### config.mk
export PLATFORM = asap7
export DESIGN_NAME = rf_cmd_ctrl
export DESIGN_NICKNAME = d
export VERILOG_FILES = /design/src/rtl/rf_cmd_ctrl.sv
export SDC_FILE = /design/constraint.sdc
export NUM_CORES = 1
export LEC_CHECK = 0
export BUFFER_PORTS_ARGS = -buffer_cell BUFx3_ASAP7_75t_R
export CAP_MARGIN = 20
export CORE_AREA = 1 1 6.8 8.5
export CORNER = TC
export DETAILED_ROUTE_END_ITERATION = 8
export DIE_AREA = 0 0 7.8 9.5
export GPL_ROUTABILITY_DRIVEN = 0
export HOLD_SLACK_MARGIN = 8.0
export PLACE_DENSITY = 0.82
export SLEW_MARGIN = 25
export SYNTH_ARGS = -nofsm -noshare
export SYNTH_HDL_FRONTEND = slang
export SYNTH_SLANG_ARGS = --single-unit
### constraint.sdc
# times in ps, capacitances in fF
create_clock -name CLK -period 260 [get_ports CLK]
set_input_delay 52 -clock CLK [delete_from_list [all_inputs] [get_ports CLK]]
set_output_delay 52 -clock CLK [all_outputs]
set_load 10 [all_outputs]
### src/rtl/rf_cmd_ctrl.sv
// Byte-command initiator for the configuration register file: UART RX frames -> RF strobes, RF read data -> UART TX.
// Optional macro RF_CMD_WR_ACK_EN: after each write, send an 8'h5A acknowledge byte on the TX path.
module rf_cmd_ctrl #(
   parameter int unsigned           ADDR_SIZE  = 4,
   parameter int unsigned           DATA_WIDTH = 8,
   parameter logic [DATA_WIDTH-1:0] WR_CMD     = 8'hAA,
   parameter logic [DATA_WIDTH-1:0] RD_CMD     = 8'hBB,
   parameter int unsigned           RD_TIMEOUT = 4
) (
   input  logic                  CLK,
   input  logic                  RST,
   input  logic [DATA_WIDTH-1:0] RX_P_DATA,
   input  logic                  RX_D_VLD,
   output logic                  WrEn,
   output logic                  RdEn,
   output logic [ADDR_SIZE-1:0]  Address,
   output logic [DATA_WIDTH-1:0] WrData,
   input  logic [DATA_WIDTH-1:0] RdData,
   input  logic                  RdData_valid,
   output logic [DATA_WIDTH-1:0] TX_P_DATA,
   output logic                  TX_D_VLD,
   input  logic                  TX_BUSY,
   output logic                  Cmd_Err
);

   localparam int unsigned CNT_W = $clog2(RD_TIMEOUT + 1);
`ifdef RF_CMD_WR_ACK_EN
   localparam logic [DATA_WIDTH-1:0] ACK_BYTE = DATA_WIDTH'(8'h5A);
`endif

   typedef enum logic [2:0] {
      IDLE, WR_ADDR, WR_DATA, RD_ADDR, RD_WAIT, TX_SEND, WR_ACK
   } state_t;

   state_t                state, state_nxt;
   logic [CNT_W-1:0]      cnt, cnt_nxt;
   logic                  wr_en_nxt, rd_en_nxt, err_nxt, tx_vld_nxt;
   logic [ADDR_SIZE-1:0]  addr_nxt;
   logic [DATA_WIDTH-1:0] wr_data_nxt, tx_data_nxt;
   logic                  addr_ok_c, is_wr_c, is_rd_c, rd_last_c;

   // Upper bits of an address byte must be zero to be a legal register index.
   assign addr_ok_c = (RX_P_DATA[DATA_WIDTH-1:ADDR_SIZE] == '0);
   assign is_wr_c   = (RX_P_DATA == WR_CMD);
   assign is_rd_c   = (RX_P_DATA == RD_CMD);
   assign rd_last_c = (cnt == CNT_W'(RD_TIMEOUT - 1));

   // State and timeout counter register
   always_ff @(posedge CLK or negedge RST) begin
      if (!RST) begin
         state <= IDLE;
         cnt   <= '0;
      end else begin
         state <= state_nxt;
         cnt   <= cnt_nxt;
      end
   end

   // Next-state and read-timeout counter
   always_comb begin
      state_nxt = state;
      cnt_nxt   = '0;
      case (state)
         IDLE: begin
            if (RX_D_VLD && is_wr_c)      state_nxt = WR_ADDR;
            else if (RX_D_VLD && is_rd_c) state_nxt = RD_ADDR;
         end
         WR_ADDR: if (RX_D_VLD) state_nxt = addr_ok_c ? WR_DATA : IDLE;
`ifdef RF_CMD_WR_ACK_EN
         WR_DATA: if (RX_D_VLD) state_nxt = WR_ACK;
         WR_ACK:  if (TX_D_VLD && !TX_BUSY) state_nxt = IDLE;
`else
         WR_DATA: if (RX_D_VLD) state_nxt = IDLE;
`endif
         RD_ADDR: if (RX_D_VLD) state_nxt = addr_ok_c ? RD_WAIT : IDLE;
         RD_WAIT: begin
            if (RdData_valid)   state_nxt = TX_SEND;
            else if (rd_last_c) state_nxt = IDLE;
            else                cnt_nxt   = cnt + CNT_W'(1);
         end
         TX_SEND: if (!TX_BUSY) state_nxt = IDLE;
         default: state_nxt = IDLE;
      endcase
   end

   // Next values of the registered outputs; strobes and error default low every cycle.
   always_comb begin
      wr_en_nxt   = 1'b0;
      rd_en_nxt   = 1'b0;
      err_nxt     = 1'b0;
      addr_nxt    = Address;
      wr_data_nxt = WrData;
      tx_data_nxt = TX_P_DATA;
      tx_vld_nxt  = TX_D_VLD;
      case (state)
         IDLE: if (RX_D_VLD && !is_wr_c && !is_rd_c) err_nxt = 1'b1;
         WR_ADDR: begin
            if (RX_D_VLD) begin
               if (addr_ok_c) addr_nxt = RX_P_DATA[ADDR_SIZE-1:0];
               else           err_nxt  = 1'b1;
            end
         end
         WR_DATA: begin
            if (RX_D_VLD) begin
               wr_data_nxt = RX_P_DATA;
               wr_en_nxt   = 1'b1;
            end
         end
         RD_ADDR: begin
            if (RX_D_VLD) begin
               if (addr_ok_c) begin
                  addr_nxt  = RX_P_DATA[ADDR_SIZE-1:0];
                  rd_en_nxt = 1'b1;
               end else begin
                  err_nxt = 1'b1;
               end
            end
         end
         RD_WAIT: begin
            if (RdData_valid) begin
               tx_data_nxt = RdData;
               tx_vld_nxt  = 1'b1;
            end else if (rd_last_c) begin
               err_nxt = 1'b1;
            end
            if (RX_D_VLD) err_nxt = 1'b1;
         end
         TX_SEND: begin
            if (!TX_BUSY) tx_vld_nxt = 1'b0;
            if (RX_D_VLD) err_nxt = 1'b1;
         end
`ifdef RF_CMD_WR_ACK_EN
         // First WR_ACK cycle is the WrEn cycle; the ack byte is raised after it.
         WR_ACK: begin
            if (!TX_D_VLD) begin
               tx_vld_nxt  = 1'b1;
               tx_data_nxt = ACK_BYTE;
            end else if (!TX_BUSY) begin
               tx_vld_nxt = 1'b0;
            end
            if (RX_D_VLD) err_nxt = 1'b1;
         end
`endif
         default: ;
      endcase
   end

   // Output registers
   always_ff @(posedge CLK or negedge RST) begin
      if (!RST) begin
         WrEn      <= 1'b0;
         RdEn      <= 1'b0;
         Cmd_Err   <= 1'b0;
         Address   <= '0;
         WrData    <= '0;
         TX_P_DATA <= '0;
         TX_D_VLD  <= 1'b0;
      end else begin
         WrEn      <= wr_en_nxt;
         RdEn      <= rd_en_nxt;
         Cmd_Err   <= err_nxt;
         Address   <= addr_nxt;
         WrData    <= wr_data_nxt;
         TX_P_DATA <= tx_data_nxt;
         TX_D_VLD  <= tx_vld_nxt;
      end
   end

endmodule

# == Yosys cells after proc, flatten, opt, wreduce, memory -nomap -nowiden ==
# Index checks and enable logic that the tools add are counted.
# W data, S select, Z words.
# word_totals
wordCells,69
output_inout_bits,24
register_bits,30
inputBits,21
# classes
n_reduce_logical,15
n_addsub,1
n_eq_ne,15
mux,29
# ops
op,n
$mux W3,12
$pmux W3 S6,1
$eq A8 B8 Y1 const B,2
$mux W1,13
$ne A2 B2 Y1 const B,5
$eq A3 B2 Y1 const B,3
$eq A3 B3 Y1 const B,2
$ne A3 B3 Y1 const B,2
$reduce_and A3 Y1,2
$reduce_and A6 Y1,1
$logic_and A1 B1 Y1,4
$logic_not A4 Y1,1
$pmux W1 S4,1
$reduce_and A2 Y1,2
$add A3 B1 Y3 const B,1
$eq A3 B1 Y1 const B,1
$logic_not A3 Y1,1
$logic_not A1 Y1,2
$mux W2,1
$pmux W1 S2,1
$reduce_bool A2 Y1,1
$reduce_or A2 Y1,1

# == Longest topological paths before layout ==
# Gate-level depths: netlist of the first run.
# logic_depth
ltp_word,6
depth_mapped,6
ltp_nobuf,5

# == Worst setup path after synthesis of the first run ==
# Ideal clock, no wire load.
# synth_path
kind,reg2reg
from,register state[2]
to,register state[1]
setup_slack_ps,13.3
period_less_slack_ps,246.7
required_ps,240.3
path_stages_with_launch,6
setup_ps,19.7
path_buffers,0
arrival_ps,227.0
cell_sequence,DFFASRHQNx1 -> INVx4 -> AND4x2 -> AO221x2 -> OR3x1 -> AND3x2
# synth_via
elab_chain_cells,3
word_cells_on_any_way,14
cone_classes,11 x eq/ne; 1 x mux; 2 x reduce/logical
# synth_rtl
element,line_no,source
from (decl),35,"state_t state, state_nxt;"
from (signal assigned),54,state <= state_nxt;
$eq A3 B3 Y1 (tied with other cells),63,case (state)
$ne A3 B3 Y1 (no line) or $ne A2 B2 Y1 (tied branches),n/a,
$reduce_and A6 Y1 (no line),n/a,
# Parallel ways exist; a longest one is shown, timed or not.
# A chain may end at the register's enable or synchronous reset.

# == Worst setup path in the final report of the first run ==
# Same ends and word-level chain as after synthesis.

==> results.sh, run 1 <==
export IMPL_final_common_cell="BUFx3"
export IMPL_hp_class="in -> reg"
export IMPL_tns_ps=0
export IMPL_numPortBuffers=44
export IMPL_core_um2=41.7
export IMPL_synthCells=147
export IMPL_vias_per_cell=5.34
export IMPL_htree_levels=2
export IMPL_wl_um=376
export IMPL_worstPathRequired_ps=293
export IMPL_r2r_worst_path_cells=5
export IMPL_max_slew_margin_rel_pct=71.7
export IMPL_cp_start_kind="flop"
export IMPL_final_cell_mix="BUFx3 (49), DFFASRHQNx1 (30), TIEHIx1 (30), INVx1 (30), AO21x1 (14)"
export IMPL_antennaDiodeCount=0
export IMPL_grt_usage_pct=6.78
export IMPL_dieArea_um2=74.1
export IMPL_m2Wirelength_um=118
export IMPL_drc=0
export IMPL_synthTopCellsByArea="DFFASRHQNx1 (53%), INVx1 (6.1%), AO21x1 (5.7%)"
export IMPL_nFillCells=239
export IMPL_design_area_um2=28.9
export IMPL_outcome="finished clean"
export IMPL_power_density_nw_per_um2=27400
export IMPL_clock_latency_ps=51
export IMPL_power_w=0.000790
export IMPL_setup_viol=0
export IMPL_drive_gt1_share_pct=36.2
export IMPL_critical_path_class="reg -> reg"
export IMPL_rows=27
export IMPL_peakVddDrop_mv=11.7
export IMPL_place_area_um2=27.9
export IMPL_hold_viol=0
export IMPL_clk_pin_slew_worst_paths_ps=31
export IMPL_arrival_ps=276
export IMPL_drt_iter0_markers=42
export IMPL_cts_resized=0
export IMPL_rsz0062_at_grt="false"
export IMPL_die_width_um=7.80
export IMPL_grt_max_degree=31
export IMPL_cts_tree="done"
export IMPL_cts_root_buffer_cell="BUFx2"
export IMPL_drv_cap=0
export IMPL_skew_ps=5.46
export IMPL_syn_area_um2=21.5
export IMPL_ant_nets=0
export IMPL_cts_sinks=30
export IMPL_synthDistinctLibCells=27
export IMPL_routed_wl_m3_um=189
export IMPL_cts_buffers=5
export IMPL_fmax_mhz=4110
export IMPL_yosysTopAreaCell="DFFASRHQNx1"
export IMPL_min_period_over_period_pct=93.7
export IMPL_fin_crit_ps=243
export IMPL_vias=1512
export IMPL_gr_total_overflow=0
export IMPL_cts_path_max_buffers=2
export IMPL_worst_pin_slew_ps=90.5
export IMPL_area_growth_pct=34.4
export IMPL_ys_ff_latch=30
export IMPL_syn_area_per_cell_um2=0.146
export IMPL_num_nets_final=249
export IMPL_wl_per_cell_um=1.33
export IMPL_start_util_pct=51.4
export IMPL_hold_depth=2
export IMPL_end_kind="flop"
export IMPL_die_h_um=9.50
export IMPL_first_pass_iters=2
export IMPL_io_pins=45
export IMPL_p_leak_nw=19.6
export IMPL_finalMaxSlewViolations=0
export IMPL_synth_top_area_share_pct=53.0
export IMPL_yosysWarnings=1
export IMPL_crit_fanout=5
export IMPL_wl_m4_um=54
export IMPL_grt_pass1_wl_um=629
export IMPL_ys_seq_area_share_pct=53.0
export IMPL_place_hpwl_um=301
export IMPL_grt_pass1_vias=1427
[metrics by stage]
step	cells	util (%)	hold WS [ps]	setup slack, ps
2_1_floorplan	176	-	30.8	13.3
3_3_place_gp	274	66.9	66.1	26.3
3_5_place_dp	274	66.9	66.4	24.6
4_1_cts	283	69.1	14.9	16.5
5_1_grt	283	69.1	10.9	11.7
6_report	283	69.1	16.6	16.5
[area by class of cell]
| class | instances | area (um^2) | share of cell area [%] |
|---|---|---|---|
| Sequential cell | 30 | 11.4 | 39.4 |
| Multi-Input combinational cell | 79 | 7.93 | 27.5 |
| Timing Repair Buffer | 50 | 4.36 | 15.1 |
| Tap cell | 54 | 1.57 | 5.46 |
| Inverter | 32 | 1.46 | 5.05 |
| Tie cell | 30 | 1.31 | 4.55 |
| Clock buffer | 7 | 0.773 | 2.68 |
| Clock inverter | 1 | 0.0729 | 0.253 |
[critical path, stage by stage (launching register included)]
cell	delay, ps
DFFASRHQNx1	76
INVx4	20
AND4x2	42
AO221x2	41
OR3x1	19
AND3x2	27
[kinds of logic after synthesis]
group | Yosys count | synth area share, %
flops | 30 | 53.0
buf+inv | 37 | 9.85
xor+xnor | 2 | 1.49
simple gates | 42 | 18.7
other cells | 1 | 0.204
compound gates | 35 | 16.8
[Yosys cell counts (all sizes together)]
library cell,n
AO21,14
AND2,3
NAND2,12
AO221,1
NOR3,1
DFFASRHQN,30
AOI21,3
OR3,3
OR4,2
AND4,3
XOR2,1
TIEHI,1
OA21,12
AND5,1
OA211,2
NOR2,11
BUF,5
XNOR2,1
AOI211,1
AO32,2
AND3,6
INV,32
[registers in the layout (all words and copies together) (netlist names)]
name,flops
WrEn,1
WrData,8
state,3
TX_P_DATA,8
Cmd_Err,1
RdEn,1
TX_D_VLD,1
cnt,3
Address,4
[layer usage]
metal  global-route usage [%]  vias to the layer above  share of wire (%)
M5                       2.60                        0                3.5
M1                          -                      600                  -
M6                          0                        0                  0
M4                       4.12                       23                 14
M7                          0                        -                  0
M3                       13.7                       93                 50
M2                       12.9                      796                 31
[repair_timing]
item                                   4_1_cts  5_1_grt
endpoints found under the hold margin       16        0
hold buffers                                 1        0
setup buffers                                0        0
[where the power goes]
part,switching (W),internal [W]
Sequential,0.0000362,0.000198
Clock,0.0000464,0.0000531
Combinational,0.000288,0.000168
Total,0.000370,0.000419
[path summary, 6_finish.rpt]
path / to / slack (ps) / start
hold reg to reg: TX_P_DATA[2] / 69 / TX_P_DATA[2]
hold / removal: TX_P_DATA[6] / 17 / RdData[6]
setup / recovery: state[1] / 17 / state[2]
min in group asynchronous: Address[2] / 23 / RST
max in group asynchronous: Cmd_Err / 210 / RST
setup reg to reg: state[1] / 17 / state[2]
Power figures use the tool's default switching activity.
==> run 2: changes to the inputs <==
BUFFER_PORTS_ARGS = default   (was -buffer_cell BUFx3_ASAP7_75t_R)
CORE_AREA = 1 1 7.7 9.5   (was 1 1 6.8 8.5)
DIE_AREA = 0 0 8.7 10.5   (was 0 0 7.8 9.5)
DONT_BUFFER_PORTS = 1   (was default)
PLACE_DENSITY = 0.59   (was 0.82)
==> results.sh, run 2 (same netlist as run 1, synthesis figures left out) <==
export IMPL_vias_per_cell=5.52
export IMPL_r2r_end="state[1]"
export IMPL_arrival_ps=281
export IMPL_crit_fanout=6
export IMPL_wl_um=435
export IMPL_cts_sinks=30
export IMPL_cts_tree="done"
export IMPL_drt_iter0_markers=22
export IMPL_area_growth_pct=24.5
export IMPL_r2r_worst_path_cells=6
export IMPL_htree_levels=2
export IMPL_reg_largest_list="TX_P_DATA x8, WrData x8, Address x4"
export IMPL_numPortBuffers=0
export IMPL_reg2reg_from="state[2]"
export IMPL_critical_path_class="reg -> reg"
export IMPL_rsz0062_at_grt="false"
export IMPL_final_cells=267
export IMPL_worst_pin_slew_ps=130
export IMPL_fmax_mhz=4040
export IMPL_clock_latency_ps=52
export IMPL_r2r_slack_ps=12
export IMPL_cts_root_buffer_cell="BUFx2"
export IMPL_grt_pass1_vias=1420
export IMPL_tns_ps=0
export IMPL_die_h_um=10.5
export IMPL_cp_start_kind="flop"
export IMPL_die_width_um=8.70
export IMPL_hp_class="in -> reg"
export IMPL_grt_max_degree=31
export IMPL_io_pins=45
export IMPL_hp_start="RX_D_VLD"
export IMPL_fin_crit_ps=248
export IMPL_final_cell_mix="DFFASRHQNx1 (30), TIEHIx1 (30), INVx1 (30)"
export IMPL_cts_path_max_buffers=2
export IMPL_core_um2=55.6
export IMPL_wl_per_cell_um=1.63
export IMPL_max_slew_margin_rel_pct=59.5
export IMPL_rows=31
export IMPL_finalMaxSlewViolations=0
export IMPL_start_util_pct=38.6
export IMPL_dieArea_um2=91.4
export IMPL_place_ws_ps=7.81
export IMPL_gr_total_overflow=0
export IMPL_min_period_over_period_pct=95.2
export IMPL_first_pass_iters=4
export IMPL_hold_depth=2
export IMPL_skew_ps=5.53
export IMPL_vias=1474
export IMPL_grt_usage_pct=6.02
export IMPL_end_kind="flop"
export IMPL_hold_end="Address[0]"
export IMPL_num_nets_final=225
export IMPL_hold_viol=0
export IMPL_peakVddDrop_mv=4.05
export IMPL_layout_setup_ws_ps=12.4
export IMPL_cts_buffers=5
export IMPL_power_density_nw_per_um2=27200
export IMPL_p_leak_nw=16.1
export IMPL_clk_pin_slew_worst_paths_ps=32
export IMPL_worstPathRequired_ps=294
export IMPL_antennaDiodeCount=0
export IMPL_setup_viol=0
export IMPL_drc=0
export IMPL_dpl_cell_count=239
export IMPL_drv_cap=0
export IMPL_place_hpwl_um=317
export IMPL_grt_pass1_wl_um=690
export IMPL_outcome="finished clean"
export IMPL_final_util_pct=48.1
export IMPL_ant_nets=0
export IMPL_drive_gt1_share_pct=28.8
export IMPL_nFillCells=286
## run 2: critical path, cell delays in order, from the launching register on
cell and delay (ps):
DFFASRHQNx1 60, BUFx3 29, INVx4 12, AND4x2 40, AO221x2 41, OR3x1 19, AND3x2 27
## run 2: per-layer routing
metal / up-vias / part of all wire [%] / global-route usage, % / wire [um]
M7: - / 0 / 0 / 0
M6: 0 / 0 / 0 / 0
M5: 0 / 4.8 / 2.66 / 21
M4: 24 / 11 / 3.63 / 47
M3: 85 / 50 / 12.2 / 217
M2: 813 / 34 / 11.1 / 149
M1: 552 / - / - / -
## run 2: area by class of cell
| class | instances | area (um^2) | share of cell area, % |
|---|---|---|---|
| clock buffer | 7 | 0.744 | 2.78 |
| clock inverter | 1 | 0.0875 | 0.327 |
| inverter | 32 | 1.46 | 5.46 |
| multi-input combinational | 79 | 7.93 | 29.7 |
| sequential | 30 | 11.4 | 42.6 |
| tap | 62 | 1.81 | 6.76 |
| tie | 30 | 1.31 | 4.91 |
| timing repair buffer | 26 | 2.01 | 7.53 |
## run 2: report_power, final
part / internal (W) / total, W / switching, W / leakage (nW)
sequential: 0.000198 / 0.000233 / 0.0000346 / 5.04
combinational: 0.000116 / 0.000395 / 0.000280 / 10.1
clock: 0.0000502 / 0.0000987 / 0.0000485 / 0.989
## run 2: how the worst max path moves through the flow
stage                     to  slack [ps]     start
global route        state[1]           8  state[2]
CTS                 state[1]           1  state[2]
global placement    state[1]          15  state[2]
detailed placement  state[1]           8  state[2]
finish              state[1]          12  state[2]
floorplan           state[1]          13  state[2]
## run 2: what timing repair did
| action | in CTS | in global routing |
|---|---|---|
| endpoints found under the hold margin | 50 | 0 |
| setup endpoints to repair | 0 | 1 |
| resized for setup | 0 | 0 |
| setup buffers | 0 | 2 |
| hold buffers | 18 | 0 |
## run 2: stage by stage
step           hold WS [ps]  power [W]  cell area (um^2)
6_report               13.1   0.000727              26.7
3_3_place_gp           31.5   0.000616              24.4
2_1_floorplan          30.8   0.000593              22.7
4_1_cts                11.6   0.000726              26.6
3_5_place_dp           31.4   0.000620              24.4
5_1_grt                9.68   0.000749              26.7
==> run 3: changes to the inputs <==
ABC_AREA = 1   (was default)
CORE_AREA = 1 1 8 9.9   (was 1 1 7.7 9.5)
DIE_AREA = 0 0 9 10.9   (was 0 0 8.7 10.5)
==> results.sh, run 3 <==
export IMPL_r2r_slack_ps=21
export IMPL_power_frac_seq_pct=32.7
export IMPL_hp_start="TX_BUSY"
export IMPL_yosysMostFrequentCell="INVx1"
export IMPL_wl_per_cell_um=1.51
export IMPL_final_cells=288
export IMPL_hold_end="TX_D_VLD"
export IMPL_cts_resized=0
export IMPL_drv_cap=0
export IMPL_gr_total_overflow=0
export IMPL_rows=32
export IMPL_yosysTopAreaCell="DFFASRHQNx1"
export IMPL_dieArea_um2=98.1
export IMPL_max_slew_margin_rel_pct=59.8
export IMPL_die_width_um=9
export IMPL_tns_ps=0
export IMPL_grt_max_degree=31
export IMPL_critical_path_class="reg -> reg"
export IMPL_grt_pass1_vias=1464
export IMPL_die_h_um=10.9
export IMPL_num_nets_final=244
export IMPL_yosys_most_used_dff="DFFASRHQNx1"
export IMPL_synthCells=175
export IMPL_reg_largest_list="TX_P_DATA x8, WrData x8, Address x4"
export IMPL_fmax_mhz=4190
export IMPL_antennaDiodeCount=0
export IMPL_start_util_pct=39.2
export IMPL_p_leak_nw=17.2
export IMPL_hold_depth=3
export IMPL_ant_nets=0
export IMPL_r2r_end="state[0]"
export IMPL_vias_per_cell=5.37
export IMPL_rsz0062_at_grt="false"
export IMPL_drc=0
export IMPL_cts_buffers=5
export IMPL_grt_usage_pct=5.79
export IMPL_clock_latency_ps=50
export IMPL_dpl_cell_count=268
export IMPL_clkPwrFrac_pct=15.5
export IMPL_numPortBuffers=0
export IMPL_place_ws_ps=13.0
export IMPL_ys_seq_area_share_pct=48.2
export IMPL_vias=1547
export IMPL_fin_crit_ps=239
export IMPL_cts_tree="done"
export IMPL_worstPathRequired_ps=293
export IMPL_cts_root_buffer_cell="BUFx2"
export IMPL_wl_um=435
export IMPL_core_um2=60.2
export IMPL_drt_iter0_markers=49
export IMPL_place_hpwl_um=320
export IMPL_cts_sinks=30
export IMPL_skew_ps=3.83
export IMPL_power_density_nw_per_um2=22700
export IMPL_cp_start_kind="flop"
export IMPL_worst_pin_slew_ps=129
export IMPL_end_kind="flop"
export IMPL_arrival_ps=272
export IMPL_htree_levels=2
export IMPL_final_common_cell="INVx1"
export IMPL_synthArstFlopShare_pct=100
export IMPL_cts_path_max_buffers=2
export IMPL_ys_ff_latch=30
export IMPL_area_growth_pct=19.6
export IMPL_first_pass_iters=2
export IMPL_final_cell_mix="INVx1 (36), DFFASRHQNx1 (30), TIEHIx1 (30)"
export IMPL_outcome="finished clean"
export IMPL_yosysWarnings=1
export IMPL_internal_power_w=0.000310
export IMPL_hp_class="in -> reg"
export IMPL_synthDistinctLibCells=23
export IMPL_setup_viol=0
export IMPL_synth_common_cells="INVx1 (36), DFFASRHQNx1 (30), NOR2x1 (26), AO21x1 (22), NAND2x1 (17)"
export IMPL_synthTopCellsByArea="DFFASRHQNx1 (48%), NOR2x1 (9.6%), AO21x1 (8.2%)"
export IMPL_clk_pin_slew_worst_paths_ps=28
export IMPL_syn_area_per_cell_um2=0.135
export IMPL_synth_top_area_share_pct=48.2
export IMPL_p_comb_share_pct=51.8
export IMPL_crit_fanout=4
export IMPL_min_period_over_period_pct=91.8
export IMPL_drive_gt1_share_pct=15.6
export IMPL_layout_setup_ws_ps=21.4
export IMPL_io_pins=45
export IMPL_grt_pass1_wl_um=705
export IMPL_finalMaxSlewViolations=0
export IMPL_reg2reg_from="state[1]"
export IMPL_p_switching_w=0.000330
export IMPL_peakVddDrop_mv=4.22
export IMPL_hold_viol=0
export IMPL_sw_frac_of_total_pct=51.5
export IMPL_syn_area_um2=23.6
export IMPL_r2r_worst_path_cells=7
export IMPL_nFillCells=363
[run 3: how the worst max path moves through the flow]
stage | depth (start not counted) | startpoint | slack (ps) | to
finish | 7 | state[1] | 21 | state[0]
global route | 6 | state[1] | 12 | state[2]
CTS | 6 | state[2] | 10 | Address[0]
detailed placement | 6 | state[2] | 13 | Address[0]
global placement | 7 | state[2] | 17 | state[0]
floorplan | 7 | state[0] | 24 | state[0]
[run 3: routing by layer]
| metal | GRT usage, % | up-vias | wire length (um) |
|---|---|---|---|
| M7 | 0 | - | 0 |
| M1 | - | 601 | - |
| M4 | 1.99 | 39 | 31 |
| M3 | 10.5 | 75 | 200 |
| M5 | 3.86 | 0 | 38 |
| M2 | 12.5 | 832 | 164 |
| M6 | 0 | 0 | 0 |
[run 3: kinds of logic (layout without fill, tap and decap cells)]
family                 Yosys count  in the layout  synth area share [%]
and+or+nand+nor                 67             67                  27.2
DFF                             30             30                  48.2
buffers and inverters           42             62                  9.95
AOI/OAI and AO/OA               35             35                  14.5
other                            1             30                 0.185
[run 3: power groups by stage]
stage	clock, W	sequential (W)	combinational [W]
floorplan	0	0.000212	0.000316
global placement	0	0.000214	0.000326
detailed placement	0	0.000214	0.000327
CTS	0.0000998	0.000211	0.000333
global route	0.000104	0.000213	0.000345
finish	0.0000990	0.000210	0.000332
[run 3: what timing repair did]
| action | CTS | global route |
|---|---|---|
| hold buffers | 11 | 0 |
| endpoints found under the setup margin | 0 | 4 |
| setup buffers | 0 | 1 |
| hold endpoints to repair | 45 | 0 |
[run 3: through the flow]
| step | hold WS, ps | instance area, um^2 | utilization [%] | total power [W] |
|---|---|---|---|---|
| 2_1_floorplan | 30.8 | 24.9 | - | 0.000529 |
| 3_3_place_gp | 31.6 | 26.4 | 43.9 | 0.000540 |
| 3_5_place_dp | 31.4 | 26.4 | 43.9 | 0.000541 |
| 4_1_cts | 10.0 | 28.1 | 46.6 | 0.000643 |
| 5_1_grt | 9.44 | 28.2 | 46.9 | 0.000662 |
| 6_report | 11.5 | 28.2 | 46.9 | 0.000640 |
[run 3: area by class of cell]
cell class / instances / area (um^2) / area share, %
Sequential cell: 30 / 11.4 / 40.3
Clock buffer: 8 / 0.816 / 2.89
Tie cell: 30 / 1.31 / 4.65
Multi-Input combinational cell: 102 / 9.83 / 34.8
Timing Repair Buffer: 16 / 1.30 / 4.60
Inverter: 38 / 1.72 / 6.10
Tap cell: 64 / 1.87 / 6.61
[run 3: worst max-delay path, stage by stage, from the launching register on]
cell,delay (ps)
DFFASRHQNx1,79
NAND2x2,33
NOR2x1,22
INVx1,15
AOI21x1,15
NAND2x1,23
NAND2x1,18
OAI21x1,16
